File: src/rtl/hovalaag_pkg.sv
// Shared constants for the Hovalaag input queue.
// Word width and channel encodings used by the host demux.
package hovalaag_pkg;
  localparam int HV_WORD_W = 12;
  localparam int HV_DEPTH  = 16;
  localparam logic CH_IN1 = 1'b0;
  localparam logic CH_IN2 = 1'b1;
endpackage

File: src/rtl/hovalaag_in_queue_if.sv
// Host-side valid/ready push channel into the queue.
// master = host logic, slave = queue.
import hovalaag_pkg::*;

interface hovalaag_in_queue_if #(
  parameter int WIDTH = HV_WORD_W
);
  logic [WIDTH-1:0] host_data;
  logic             host_sel;
  logic             host_valid;
  logic             host_ready;

  modport master (
    output host_data,
    output host_sel,
    output host_valid,
    input  host_ready
  );

  modport slave (
    input  host_data,
    input  host_sel,
    input  host_valid,
    output host_ready
  );
endinterface

File: src/rtl/hovalaag_sfifo.sv
// Single-clock FIFO with occupancy count and sync flush.
// Memory is unreset; empty masking happens one level up.
module hovalaag_sfifo #(
  parameter int WIDTH = 12,
  parameter int DEPTH = 16
) (
  input  logic                       clk,
  input  logic                       rst,
  input  logic                       flush,
  input  logic                       push,
  input  logic                       pop,
  input  logic [WIDTH-1:0]           wdata,
  output logic [WIDTH-1:0]           rdata,
  output logic [$clog2(DEPTH+1)-1:0] count,
  output logic                       empty,
  output logic                       full
);
  localparam int AW = $clog2(DEPTH);
  localparam int CW = $clog2(DEPTH+1);

  logic [WIDTH-1:0] r_mem [DEPTH];
  logic [AW-1:0]    r_wr;
  logic [AW-1:0]    r_rd;
  logic [CW-1:0]    r_cnt;
  logic             w_push;
  logic             w_pop;

  assign empty  = (r_cnt == '0);
  assign full   = (r_cnt == CW'(DEPTH));
  assign w_push = push & ~full & ~flush;
  assign w_pop  = pop & ~empty & ~flush;
  assign count  = r_cnt;
  assign rdata  = r_mem[r_rd];

  always_ff @(posedge clk) begin
    if (w_push)
      r_mem[r_wr] <= wdata;
  end

  // Power-of-two depth lets the pointers wrap naturally.
  always_ff @(posedge clk or posedge rst) begin
    if (rst) begin
      r_wr  <= '0;
      r_rd  <= '0;
      r_cnt <= '0;
    end else if (flush) begin
      r_wr  <= '0;
      r_rd  <= '0;
      r_cnt <= '0;
    end else begin
      if (w_push)
        r_wr <= r_wr + AW'(1);
      if (w_pop)
        r_rd <= r_rd + AW'(1);
      case ({w_push, w_pop})
        2'b10:   r_cnt <= r_cnt + CW'(1);
        2'b01:   r_cnt <= r_cnt - CW'(1);
        default: r_cnt <= r_cnt;
      endcase
    end
  end
endmodule

File: src/rtl/hovalaag_in_queue.sv
// Dual input queue feeding the Hovalaag core IN1/IN2 ports.
// Host words are demuxed by channel; core advances pop the heads.
import hovalaag_pkg::*;

module hovalaag_in_queue #(
  parameter int WIDTH = HV_WORD_W,
  parameter int DEPTH = HV_DEPTH
) (
  input  logic                       clk,
  input  logic                       rst,
  input  logic                       flush,
  hovalaag_in_queue_if.slave         host,
  output logic [WIDTH-1:0]           IN1,
  input  logic                       IN1_adv,
  output logic [WIDTH-1:0]           IN2,
  input  logic                       IN2_adv,
  output logic [$clog2(DEPTH+1)-1:0] in1_count,
  output logic [$clog2(DEPTH+1)-1:0] in2_count,
  output logic                       in1_empty,
  output logic                       in2_empty,
  output logic [1:0]                 underflow
);
  logic [WIDTH-1:0] w_rdata0;
  logic [WIDTH-1:0] w_rdata1;
  logic [1:0]       w_full;
  logic [1:0]       w_empty;
  logic [1:0]       w_push;
  logic             w_acc;
  logic [1:0]       r_uflow;

  assign host.host_ready = ~rst & ~flush & ~w_full[host.host_sel];
  assign w_acc = host.host_valid & host.host_ready;

  always_comb begin
    w_push = '0;
    unique case (host.host_sel)
      CH_IN1:  w_push[0] = w_acc;
      CH_IN2:  w_push[1] = w_acc;
      default: w_push = '0;
    endcase
  end

  hovalaag_sfifo #(
    .WIDTH(WIDTH),
    .DEPTH(DEPTH)
  ) u_ch0 (
    .clk  (clk),
    .rst  (rst),
    .flush(flush),
    .push (w_push[0]),
    .pop  (IN1_adv),
    .wdata(host.host_data),
    .rdata(w_rdata0),
    .count(in1_count),
    .empty(w_empty[0]),
    .full (w_full[0])
  );

  hovalaag_sfifo #(
    .WIDTH(WIDTH),
    .DEPTH(DEPTH)
  ) u_ch1 (
    .clk  (clk),
    .rst  (rst),
    .flush(flush),
    .push (w_push[1]),
    .pop  (IN2_adv),
    .wdata(host.host_data),
    .rdata(w_rdata1),
    .count(in2_count),
    .empty(w_empty[1]),
    .full (w_full[1])
  );

  // Stale memory behind an empty FIFO must never reach the core.
  assign IN1 = w_empty[0] ? '0 : w_rdata0;
  assign IN2 = w_empty[1] ? '0 : w_rdata1;

  assign in1_empty = w_empty[0];
  assign in2_empty = w_empty[1];
  assign underflow = r_uflow;

  always_ff @(posedge clk or posedge rst) begin
    if (rst)
      r_uflow <= '0;
    else if (flush)
      r_uflow <= '0;
    else
      r_uflow <= r_uflow |
        {IN2_adv & w_empty[1], IN1_adv & w_empty[0]};
  end
endmodule

File: src/flat_wrapper.sv
// flat-port wrapper written by rule: the top's interface ports become plain ports
module hovalaag_in_queue_flat 
#(
  parameter int WIDTH = HV_WORD_W,
  parameter int DEPTH = HV_DEPTH
)
  (clk, rst, flush, IN1, IN1_adv, IN2, IN2_adv, in1_count, in2_count, in1_empty, in2_empty, underflow, host_host_data, host_host_sel, host_host_valid, host_host_ready);
  hovalaag_in_queue_if #(.WIDTH(WIDTH)) host_i ();
  input  logic clk;
  input  logic rst;
  input  logic flush;
  output logic [WIDTH-1:0] IN1;
  input  logic IN1_adv;
  output logic [WIDTH-1:0] IN2;
  input  logic IN2_adv;
  output logic [$clog2(DEPTH+1)-1:0] in1_count;
  output logic [$clog2(DEPTH+1)-1:0] in2_count;
  output logic in1_empty;
  output logic in2_empty;
  output logic [1:0] underflow;
  input wire logic [$bits(host_i.host_data)-1:0] host_host_data;
  input wire logic [$bits(host_i.host_sel)-1:0] host_host_sel;
  input wire logic [$bits(host_i.host_valid)-1:0] host_host_valid;
  output wire logic [$bits(host_i.host_ready)-1:0] host_host_ready;
  assign host_i.host_data = host_host_data;
  assign host_i.host_sel = host_host_sel;
  assign host_i.host_valid = host_host_valid;
  assign host_host_ready = host_i.host_ready;
  hovalaag_in_queue #(.WIDTH(WIDTH), .DEPTH(DEPTH)) u_core (.clk(clk), .rst(rst), .flush(flush), .host(host_i), .IN1(IN1), .IN1_adv(IN1_adv), .IN2(IN2), .IN2_adv(IN2_adv), .in1_count(in1_count), .in2_count(in2_count), .in1_empty(in1_empty), .in2_empty(in2_empty), .underflow(underflow));
endmodule
File: config.mk
export PLATFORM = ihp-sg13g2
export DESIGN_NAME = hovalaag_in_queue_flat
export DESIGN_NICKNAME = d
export VERILOG_FILES = /design/src/rtl/hovalaag_pkg.sv /design/src/rtl/hovalaag_in_queue_if.sv /design/src/rtl/hovalaag_sfifo.sv /design/src/rtl/hovalaag_in_queue.sv /design/src/flat_wrapper.sv
export SDC_FILE = /design/constraint.sdc
export NUM_CORES = 1
export LEC_CHECK = 0
export BUFFER_PORTS_ARGS = -buffer_cell sg13g2_buf_1
export CORE_MARGIN = 20
export CORE_UTILIZATION = 25
export CTS_BUF_LIST = sg13g2_buf_16
export CTS_CLUSTER_DIAMETER = 200
export DETAILED_ROUTE_END_ITERATION = 10
export GPL_TIMING_DRIVEN = 0
export MAX_ROUTING_LAYER = Metal4
export PLACE_DENSITY_LB_ADDON = 0.3
export SETUP_SLACK_MARGIN = 0.4
export SLEW_MARGIN = 10
export SYNTH_ARGS = -nofsm -noshare
export SYNTH_HDL_FRONTEND = slang
export SYNTH_HIERARCHICAL = 1
export SYNTH_SLANG_ARGS = --single-unit
File: constraint.sdc
create_clock -name clk -period 2.1 [get_ports clk]
set_input_delay 0.21 -clock clk [delete_from_list [all_inputs] [get_ports clk]]
set_output_delay 0.21 -clock clk [all_outputs]
set_load 0.01 [all_outputs]
# --- After elaboration in Yosys (flattened, before gate mapping) ---
# Memories as Yosys holds them, arrays and structs flattened.
# Index checks and enable logic that the tools add are counted.
totals:
  mem_bits_rw: 384
  register_bits: 28
  in_bits: 19
  output_inout_bits: 39
  word_cells: 76
  memories: 2
classes:
  n_lt_le_gt_ge: 1
  n_reduce_logical: 8
  mux: 23
  n_bitwise: 21
  n_addsub: 8
  eq_ne: 6
memory_table:
  columns: ["name", "words", "word_bits", "read_ports", "rd_ports_with_merged_regs", "write_ports", "line_no", "text"]
  rows:
  - ["u_core.u_ch0.r_mem", 16, 12, 1, 0, 1, "hovalaag_sfifo.sv:21", "logic [WIDTH-1:0] r_mem [DEPTH];"]
  - ["u_core.u_ch1.r_mem", 16, 12, 1, 0, 1, "hovalaag_sfifo.sv:21", null]
op_table:
  columns: ["operator", "n"]
  rows:
  - ["$mux 4", 8]
  - ["$mux 12", 2]
  - ["$pmux 5 s2", 2]
  - ["$add 4x1->4 const B", 4]
  - ["$and 1x1->1", 13]
  - ["$add 5x1->5 const B", 2]
  - ["$eq 5x5->1 const B", 2]
  - ["$logic_not 5->1", 2]
  - ["$mux 5", 2]
  - ["$sub 5x1->5 const B", 2]
  - ["$mux 1", 8]
  - ["$reduce_bool 2->1", 4]
  - ["$not 1->1", 7]
  - ["$reduce_bool 3->1", 2]
  - ["$eq 2x1->1 const B", 2]
  - ["$eq 2x2->1 const B", 2]
  - ["$lt 1x2->1 const B", 1]
  - ["$mux 2", 1]
  - ["$or 2x2->2", 1]

# --- Logic depth before layout (Yosys ltp) ---
# Gate-level depths: netlist (run 1).
logic_depth:
  ltp_word: 12
  depth_mapped: 14

# --- Cells and area by module ---
# Netlist (run 1), hierarchy kept.
modules_own_cells:
  columns: ["mod", "instances", "cells_per_inst", "area_per_inst_um2", "seq_area_each_um2"]
  rows:
  - ["hovalaag_sfifo", 2, 655, 17690.3, 10042.7]
  - ["hovalaag_in_queue", 1, 40, 431.8, 98.0]

# --- Worst setup path before layout (run 1) ---
# OpenSTA, ideal clock, no wires.
synth_path:
  path_kind: "register to register"
  from: "register u_core.u_ch0.r_cnt[1], in the netlist u_core/u_ch0/count[1]"
  to: "memory u_core.u_ch0.r_mem[15][10]"
  t_arrival_ps: 1656
  slack_ps: 322
  path_stages_with_launch: 15
  path_buffers: 5
  required_time_ps: 1978
  period_less_slack_ps: 1778
  setup_ps: 122
  cell_sequence: "dfrbpq_1 > buf_16 > or4_1 > buf_8 > nor2_1 > or2_1 > nor3_1 > buf_4 > inv_1 > a21oi_1 > nand4_1 > buf_2 > nor2_1 > buf_2 > mux2_1"
synth_via:
  elab_chain_cells: 11
synth_rtl:
  columns: ["element", "line_no", "text"]
  rows:
  - ["start: declaration", "hovalaag_sfifo.sv:24", "logic [CW-1:0] r_cnt;"]
  - ["start signal: assignment", "hovalaag_sfifo.sv:56", "2'b10: r_cnt <= r_cnt + CW'(1);"]
  - ["start signal: assignment", "hovalaag_sfifo.sv:57", "2'b01: r_cnt <= r_cnt - CW'(1);"]
  - ["start signal: assignment", "hovalaag_sfifo.sv:58", "default: r_cnt <= r_cnt;"]
  - ["$eq 5x5->1", "hovalaag_sfifo.sv:29", "assign full = (r_cnt == CW'(DEPTH));"]
  - ["via u_core.w_full[0]", "hovalaag_in_queue.sv:25", "logic [1:0] w_full;"]
  - ["$mux 1 (implied by the code) (2 in series)", "hovalaag_in_queue.sv:31", "assign host.host_ready = ~rst & ~flush & ~w_full[host.host_sel];"]
  - ["$not 1->1", "hovalaag_in_queue.sv:31", null]
  - ["$and 1x1->1", "hovalaag_in_queue.sv:31", null]
  - ["$and 1x1->1", "hovalaag_in_queue.sv:32", "assign w_acc = host.host_valid & host.host_ready;"]
  - ["$mux 1", "hovalaag_in_queue.sv:36", "unique case (host.host_sel)"]
  - ["via u_core.w_push[0]", "hovalaag_in_queue.sv:27", "logic [1:0] w_push;"]
  - ["$and 1x1->1 (2 in series)", "hovalaag_sfifo.sv:30", "assign w_push = push & ~full & ~flush;"]
  - ["$mux 1", "hovalaag_sfifo.sv:36", "if (w_push)"]
  - ["$mux 1 (implied by the code)", "hovalaag_sfifo.sv:37", "r_mem[r_wr] <= wdata;"]
  - ["end: declaration", "hovalaag_sfifo.sv:21", null]
# The timed path passes the listed nets, and every way through them passes these cells. The select of a mux whose other input is x is not followed.

# --- Worst setup path after layout (run 1) ---
layout_path:
  from: "register u_core.u_ch1.r_cnt[0], in the netlist u_core/u_ch1/count[0]"
  to: "output port host_host_ready"
layout_via:
  elab_chain_cells: 5
layout_rtl:
  columns: ["element", "line_no", "text"]
  rows:
  - ["start: declaration", "hovalaag_sfifo.sv:24", null]
  - ["start signal: assignment", "hovalaag_sfifo.sv:56", null]
  - ["start signal: assignment", "hovalaag_sfifo.sv:57", null]
  - ["start signal: assignment", "hovalaag_sfifo.sv:58", null]
  - ["$eq 5x5->1", "hovalaag_sfifo.sv:29", null]
  - ["via u_core.w_full[1]", "hovalaag_in_queue.sv:25", null]
  - ["$mux 1 (implied by the code) (2 in series)", "hovalaag_in_queue.sv:31", null]
  - ["$not 1->1", "hovalaag_in_queue.sv:31", null]
  - ["$and 1x1->1", "hovalaag_in_queue.sv:31", null]
  - ["end: declaration", "flat_wrapper.sv:24", "output wire logic [$bits(host_i.host_ready)-1:0] host_host_ready;"]
# The timed path passes the listed nets, and every way through them passes these cells. The select of a mux whose other input is x is not followed.

==> flow_summary.ini, run 1 <==
[logic_synthesis]
yosys.area.top_type = dfrbpq_1
synth_top_area_share_pct = 56.4
synthTopCellsByArea = dfrbpq_1 56%, mux2_1 20%, mux4_1 12%
synth_area_mm2 = 0.0358
synth_cells = 1350
yosysSeqAreaShare_pct = 56.4
yosys_warnings = 6
ys_types = 32
avgSynthCellArea_um2 = 26.5
synth_seq_cells = 412

[global_routing]
grt_pass1_vias = 13700
grt_usage_pct = 7.93
antenna_found_initial = 1
overflow = 0
grt_max_degree = 9
grt_pass1_wl_um = 113000

[timing]
slew_violations = 0
post-route-period-util_pct = 89.2
drv_fanout = 0
setup_viol = 0
relSlewSlack_pct = 88.2
clock.fmax_ghz = 0.534
finalSetupTns_ns = 0
period_minus_slack_ns = 1.87
clock_skew_ns = 0.00918
finalHoldViolCount = 0
grt_setup_unrepaired = true
tightest_slew_ns = 0.295

[clock_tree]
clkTransAtPathRegs_ns = 0.03
cts_max_level = 3
cts_buffers = 61
cts_tree = built
clock_latency_ns = 0.29
clock_path_buffers = 3
clock-sinks = 412
cts_root_buffer = buf_16

[power_and_ir_drop]
netSwitchingFraction_pct = 19.3
p_sw_mw = 4.67
power_frac_clock_pct = 28.6
power_density_mw_per_mm2 = 495
comb_power_share_pct = 25.5
vdd.ir_drop.worst_uv = 7370
power.internal_mw = 19.5
p_leak_nw = 6240
design_power_total_mw = 24.2
power_frac_seq_pct = 45.9

[drt]
routed_wl_um = 78800
topRoutingLayerUsed = Metal4
dr.pass1.iters = 4
antenna_left = 0
wl_per_cell_um = 36.8
drtIter0Drc = 371
wl_metal2_um = 42200
viasPerCell = 5.78
route.metal4.wl_um = 750
metal3_length_um = 35800
vias = 12400
post-route-drc-count = 0

[finish]
area_delta_synth_final_pct = 36.4
drive_above_1_share_pct = 20.7
layout_common_cells = 404 x dfrbpq_1, 398 x mux2_1, 384 x tiehi, 197 x buf_1, 143 x buf_16
fin_cells = 2139
layout_commonest_cell = dfrbpq_1
final_area_mm2 = 0.0488
nets = 2153

[die]
initial_core_util_pct = 25.3
die_h_um = 418
n_tap_cell = 0
dieArea_mm2 = 0.175
rows = 99
io_pins = 58
fp.dieW_um = 418
core_mm2 = 0.142

[placement]
placed_area_mm2 = 0.0398
hpwl_um = 57200
placement.io_buffers = 45
dp_cells = 1882
gp_congestion = 0.574

[critical_path]
cpLargestDelayFamily = buffers and inverters
cpPeakStageDelay_ns = 0.18
cp-start-kind = flop
r2r_slack_ns = 0.23
worstPathCellList = buf_8 -> buf_16 -> or4_1 -> buf_8 -> nor2_2 -> nand2b_1 -> buf_1 -> buf_1 -> buf_1 -> buf_1 -> buf_1 -> buf_1 -> buf_2 -> a21oi_2 -> buf_2
crit_top_cell = buf_1
worst-setup-path-type = flop to output port
arrival_ns = 1.66
crit_path_end_kind = output port
cp.required_ns = 1.89
crit_path_max_fanout = 2
slowest_stage = dfrbpq_2
critPathBufInv = 11

[run]
max_cap_viol_count = 0

[outcome]
status = completed

[hold_path]
hold_path_class = input pin to flop
[cells by family after synthesis]
group | count (synthesis) | share of synthesized area (%)
mux | 508 | 31.9
flops | 412 | 56.4
simple gates | 193 | 5.07
buf+inv | 168 | 4.63
compound gates | 49 | 1.30
xor+xnor | 18 | 0.730
other cells | 2 | 0.0405
[power by group through the flow]
stage | clock, mW | sequential (mW) | combinational (mW)
3_3_place_gp | 0 | 11.2 | 4.26
6_report | 6.92 | 11.1 | 6.16
5_1_grt | 7.26 | 11.1 | 6.47
2_1_floorplan | 0 | 11.1 | 3.27
3_5_place_dp | 0 | 11.2 | 4.44
4_1_cts | 7.00 | 11.1 | 6.00
[synth_stat cells (all sizes together)]
library cell,count
o21ai,14
nor4,6
inv,14
and2,2
mux4,110
tiehi,2
nand2b,9
nand4,8
xnor2,6
dfrbpq,412
nor2,46
nand3,22
a21oi,27
a21o,4
nor3,16
or4,8
buf,154
a22oi,4
or2,4
mux2,398
nand2,30
xor2,12
nor2b,42
[cell type report]
type                            count  area (um^2)
Buffer                            154         2340
Tie cell                          384         2790
Fill cell                        8558        92700
Clock buffer                       65         2950
Clock inverter                      1         10.9
Multi-Input combinational cell    768        14200
Sequential cell                   412        20200
Timing Repair Buffer              339         6280
Antenna cell                        2         10.9
Inverter                           14          112
[through the flow]
step / setup WS, ns / util, % / hold slack [ns]
final: 0.226 / 34.5 / 0.174
after detailed placement: -0.524 / 28.1 / 0.278
after global placement: 0.0230 / 27.6 / 0.271
after floorplan: 0.361 / - / 0.266
after CTS: 0.216 / 33.8 / 0.118
after global routing: 0.123 / 34.5 / 0.129
[state kept, by name (all words and copies together), names as in the netlist]
register / flops
u_core/u_ch0/r_mem: 192
u_core/u_ch1/r_mem: 192
u_core/u_ch0/count: 5
u_core/u_ch1/count: 5
u_core/u_ch0/r_rd: 4
u_core/u_ch0/r_wr: 4
u_core/u_ch1/r_rd: 4
u_core/u_ch1/r_wr: 4
u_core/underflow: 2
[layer usage]
metal	GRT usage, %	vias up
Metal1	-	6548
Metal5	-	-
Metal4	0.0593	0
Metal2	13.5	5736
Metal3	9.73	88
[what timing repair did]
action / in CTS / in global routing
endpoints found under the setup margin: 428 / 419
pin swaps: 31 / 23
hold buffers: 0 / 0
setup buffers: 153 / 36
resized for setup: 501 / 86
[worst paths after layout]
path                       cells after the start                        to                  start
min in group asynchronous                      2       u_core/underflow[0]                    rst
min                                            3       u_core/underflow[0]                IN1_adv
max in group asynchronous                      4     u_core/u_ch0/count[2]                    rst
min reg2reg                                    2       u_core/underflow[0]    u_core/underflow[0]
max reg2reg                                   17  u_core/u_ch1/r_mem[4][3]  u_core/u_ch1/count[0]
max                                           15           host_host_ready  u_core/u_ch1/count[0]
[tightest hold or removal path, cell delays in order]
cell,delay (ns)
buf_1,0.09
a21oi_1,0.10
nor2_1,0.03
No activity file was read; power rests on OpenSTA's default activity.
==> inputs of run 2 (changes only) <==
==> constraint.sdc (replaced) <==
create_clock -name clk -period 2.1 [get_ports clk]
set_input_delay 0.315 -clock clk [delete_from_list [all_inputs] [get_ports clk]]
set_output_delay 0.315 -clock clk [all_outputs]
set_load 0.01 [all_outputs]
==> run 2 against run 1 <==
- combinational power decreased by 6.0%
- clock skew rose by 0.00070 ns
- power shrank 1.5%
- first-iteration DRC count up 3.8%
- final cell count down 0.51%
- sequential power is essentially flat
- global-route usage hardly changed
- worst hold slack better by 0.097 ns
- flip-flop and latch count unchanged
- sequential share of layout area is 0.36 points higher
- worst setup slack better by 0.033 ns
- non-clock buffer count shrank 11
- critical path type unchanged
- critical endpoint is now IN2[7]
==> flow_summary.ini, run 2 (same netlist as run 1, synthesis figures left out) <==
[power_and_ir_drop]
p_leak_nw = 6240
power_density_mw_per_mm2 = 491
design_power_total_mw = 23.8
vdd.ir_drop.worst_uv = 6920

[timing]
tightest_slew_ns = 0.283
relSlewSlack_pct = 88.7
finalHoldViolCount = 0
post-route-period-util_pct = 87.7
layout_setup_ws_ns = 0.259
setup_viol = 0
period_minus_slack_ns = 1.84
grt_setup_unrepaired = true
slew_violations = 0
timing.hold.ws_ns = 0.270
drv_fanout = 0
finalSetupTns_ns = 0
clock.fmax_ghz = 0.543
clock_skew_ns = 0.00988

[die]
dieArea_mm2 = 0.175
die_h_um = 418
core_mm2 = 0.142
rows = 99
n_tap_cell = 0
io_pins = 58
fp.dieW_um = 418
initial_core_util_pct = 25.3

[placement]
dp_cells = 1882
place_ws_ns = -0.550
hpwl_um = 57200
placed_area_mm2 = 0.0398
gp_congestion = 0.574
placement.io_buffers = 45

[critical_path]
worstPathCellList = buf_8 -> buf_16 -> buf_16 -> buf_16 -> buf_16 -> mux4_1 -> mux4_1 -> nor2b_2 -> buf_2
slowest_stage = mux4_1
r2r_slack_ns = 0.26
crit_start = u_core/u_ch1/r_rd[0]
cpLargestDelayFamily = buffers and inverters
reg2reg_depth = 17
r2r_start = u_core/u_ch0/count[0]
crit_top_cell = buf_16
r2r_end = u_core/u_ch0/r_mem[15][3]
cp.required_ns = 1.78
cp-start-kind = flop
crit_path_end_kind = output port
critPathBufInv = 6
worst-path-stages = 9
cpPeakStageDelay_ns = 0.20
worst-setup-path-type = flop to output port
crit_path_max_fanout = 6
crit_end = IN2[7]
arrival_ns = 1.53

[clock_tree]
cts_tree = built
clock-sinks = 412
clock_latency_ns = 0.29
cts_root_buffer = buf_16
clock_path_buffers = 3
clkTransAtPathRegs_ns = 0.03
cts_buffers = 61
cts_max_level = 3

[finish]
fin_cells = 2128
layout_common_cells = 404 x dfrbpq_1, 398 x mux2_1, 384 x tiehi, 191 x buf_1, 134 x buf_16
n_fill_cell = 8611
postLayoutCoreUtil_pct = 34.2
final_area_mm2 = 0.0484
nets = 2142
area_delta_synth_final_pct = 35.2
layout_commonest_cell = dfrbpq_1
reg_top3 = u_core/u_ch0/r_mem x192, u_core/u_ch1/r_mem x192
drive_above_1_share_pct = 20.1

[hold_path]
hold_path_class = input pin to flop

[drt]
topRoutingLayerUsed = Metal4
drtIter0Drc = 385
dr.pass1.iters = 4
wl_per_cell_um = 36.8
antenna_left = 0
viasPerCell = 5.76
vias = 12200
metal3_length_um = 35800
routed_wl_um = 78400
post-route-drc-count = 0
route.metal4.wl_um = 884
wl_metal2_um = 41800

[run]
max_cap_viol_count = 0

[global_routing]
grt_usage_pct = 7.91
grt_pass1_wl_um = 113000
antenna_found_initial = 1
grt_max_degree = 9
grt_pass1_vias = 13700
overflow = 0

[outcome]
status = completed
run 2: timing repair:
action | in CTS | in global routing
hold buffers | 0 | 0
endpoints found under the setup margin | 430 | 418
setup buffers | 147 | 31
gates resized for setup | 480 | 76
pin swaps | 31 | 20
run 2: report_power, final:
group	internal, mW	switching, mW
Clock	4.50	2.42
Sequential	11.0	0.109
Combinational	3.72	2.07
Total	19.2	4.59
run 2: worst reg2reg max path, stage delays in order (launching register included):
cell	delay, ns
dfrbpq_2	0.19
buf_8	0.08
buf_16	0.06
or4_1	0.08
buf_8	0.08
nor2_2	0.03
or2_1	0.12
nor3_2	0.11
buf_8	0.11
inv_4	0.02
a21oi_2	0.06
nand4_1	0.11
buf_2	0.12
buf_1	0.07
nor2_2	0.12
buf_8	0.12
buf_16	0.08
mux2_1	0.16
run 2: area by class of cell:
| type | instances | area, um^2 | area share [%] |
|---|---|---|---|
| Clock buffer | 65 | 2950 | 6.09 |
| Sequential cell | 412 | 20200 | 41.7 |
| Inverter | 14 | 112 | 0.232 |
| Clock inverter | 1 | 10.9 | 0.0225 |
| Tie cell | 384 | 2790 | 5.76 |
| Multi-Input combinational cell | 768 | 14100 | 29.2 |
| Buffer | 154 | 2290 | 4.74 |
| Antenna cell | 2 | 10.9 | 0.0225 |
| Timing Repair Buffer | 328 | 5930 | 12.2 |
run 2: worst min path at each step:
stage | start | end | slack, ns | depth (start not counted)
2_1_floorplan | u_core/underflow[0] | u_core/underflow[0] | 0.29 | 2
3_3_place_gp | u_core/underflow[0] | u_core/underflow[0] | 0.27 | 2
3_5_place_dp | u_core/underflow[0] | u_core/underflow[0] | 0.28 | 2
4_1_cts | IN1_adv | u_core/underflow[0] | 0.22 | 3
5_1_grt | IN1_adv | u_core/underflow[0] | 0.23 | 3
6_report | IN1_adv | u_core/underflow[0] | 0.27 | 3
run 2: per-layer routing:
layer | vias to the layer above | track usage [%]
Metal5 | - | -
Metal4 | 0 | 0.0570
Metal3 | 110 | 9.69
Metal2 | 5615 | 13.5
Metal1 | 6522 | -
==> inputs of run 3 (changes only) <==
CORE_UTILIZATION = 55   (was 25)
CTS_BUF_LIST = sg13g2_buf_2 sg13g2_buf_4 sg13g2_buf_8   (was sg13g2_buf_16)
CTS_CLUSTER_SIZE = 5   (was not set)
==> run 3 against run 2 <==
- the flow now finishes with violations (fanout limit)
- clock skew increased by 0.0038 ns
- first-iteration DRC count rose to 2.8 times the previous value
- flip-flop and latch count stayed put
- routed wire length increased by 9.0%
- largest power group unchanged
==> flow_summary.ini, run 3 (same netlist as run 1, synthesis figures left out) <==
[timing]
finalSetupTns_ns = 0
relSlewSlack_pct = 83.8
post-route-period-util_pct = 93.4
clock_skew_ns = 0.0137
period_minus_slack_ns = 1.96
grt_setup_unrepaired = true
clock.fmax_ghz = 0.510
tightest_slew_ns = 0.406
slew_violations = 0
setup_viol = 0
timing.hold.ws_ns = 0.232
finalHoldViolCount = 0
drv_fanout = 1

[outcome]
violations = fanout limit
status = finished, violations left

[critical_path]
crit_start = u_core/u_ch0/count[3]
crit_path_max_fanout = 8
crit_path_end_kind = flop
arrival_ns = 2.19
cp-start-kind = flop
cp.required_ns = 2.33
r2r_start = u_core/u_ch0/count[3]
worst-setup-path-type = flop to flop

[die]
n_tap_cell = 0
core_mm2 = 0.0636
io_pins = 58
rows = 66
die_h_um = 295
initial_core_util_pct = 56.3
dieArea_mm2 = 0.0871
fp.dieW_um = 295

[finish]
area_delta_synth_final_pct = 35.5
layout_common_cells = 407 x dfrbpq_1, 398 x mux2_1, 384 x tiehi, 235 x buf_8, 184 x buf_1
drive_above_1_share_pct = 22.4
nets = 2182
reg_top3 = u_core/u_ch0/r_mem x192, u_core/u_ch1/r_mem x192
n_antenna_cell = 0
layout_commonest_cell = dfrbpq_1

[hold_path]
hold_start = IN1_adv
hold_path_class = input pin to flop

[clock_tree]
cts_tree = built
cts_buffers = 100
clock-sinks = 412
cts_max_level = 4
clock_latency_ns = 0.36
cts_root_buffer = buf_8
clkTransAtPathRegs_ns = 0.03
ctsHoldBuffers = 0
clock_path_buffers = 3

[drt]
wl_per_cell_um = 39.2
topRoutingLayerUsed = Metal4
dr.pass1.iters = 4
route.metal4.wl_um = 5360
antenna_left = 0
wl_metal2_um = 45400
routed_wl_um = 85500
drtIter0Drc = 1092
viasPerCell = 6.48
metal3_length_um = 34800
post-route-drc-count = 0
vias = 14100

[global_routing]
grt_pass1_vias = 14300
overflow = 0
grt_pass1_wl_um = 117000
grt_max_degree = 17
antenna_found_initial = 0
grt_usage_pct = 16.4

[placement]
placement.io_buffers = 45
gp_congestion = 0.580
hpwl_um = 50500

[power_and_ir_drop]
power_density_mw_per_mm2 = 489
p_leak_nw = 1460
vdd.ir_drop.worst_uv = 6020

[run]
max_cap_viol_count = 0
-- run 3: cell count changes in the layout (fill, tap and decap cells not counted), sizes merged --
cell and delta:
antennanp -2, inv -1, buf +54
-- run 3: where the power goes --
group / switching, mW / total, mW / internal (mW)
registers: 0.124 / 11.1 / 11.0
logic: 2.17 / 6.16 / 3.99
clock network: 2.45 / 6.45 / 4.00
total: 4.75 / 23.7 / 19.0
-- run 3: layout make-up --
type,count,area (um^2)
clock buffers,118,2730
tie cells,384,2790
plain buffers,154,2240
repair buffers,329,6330
flip-flops and latches,412,20200
fillers,2065,15100
multi-input cells,768,14100
inverters,14,112
-- run 3: worst max-delay path: stages, from the launching register on --
cell      delay (ns)
dfrbpq_1        0.26
or4_1           0.15
buf_8           0.08
nor2_2          0.03
or2_1           0.13
nor3_2          0.11
buf_8           0.11
inv_4           0.02
a21oi_2         0.11
nand4_1         0.14
buf_2           0.13
nor3_2          0.18
buf_8           0.14
buf_16          0.08
mux2_1          0.16
-- run 3: routing by layer --
metal   vias to the layer above  GRT usage, %
Metal2                     6855          30.0
Metal1                     6605             -
Metal3                      652          18.1
Metal5                        -             -
Metal4                        0         0.821
-- run 3: what timing repair did --
| action | 4_1_cts | 5_1_grt |
|---|---|---|
| pin swaps | 37 | 29 |
| setup endpoints to repair | 425 | 421 |
| endpoints found under the hold margin | 0 | 0 |
| resized for setup | 450 | 120 |
| setup buffers | 143 | 36 |
-- run 3: worst paths after layout --
path                            cells past startpoint  slack (ns)                        to
worst max-delay path                               14        0.14  u_core/u_ch0/r_mem[6][6]
max in group asynchronous                           4        1.28     u_core/u_ch0/count[0]
worst max register to register                     14        0.14  u_core/u_ch0/r_mem[6][6]
worst min-delay path                                3        0.23       u_core/underflow[0]
worst min register to register                      2        0.29       u_core/underflow[0]
min in group asynchronous                           2        0.24       u_core/underflow[0]
-- run 3: through the flow --
stage                     instance area (um^2)  cells  power (mW)  util [%]  worst slack (ns)
final                                    48500   2179        23.7      76.3             0.138
after detailed placement                 39800   1882        15.4      62.6            -0.421
after global routing                     48500   2179        24.2      76.3            0.0268
after CTS                                47200   2143        22.9      74.2             0.173
after global placement                   39000   1777        15.2      61.4            0.0288
after floorplan                          38700   1732        14.4         -             0.361
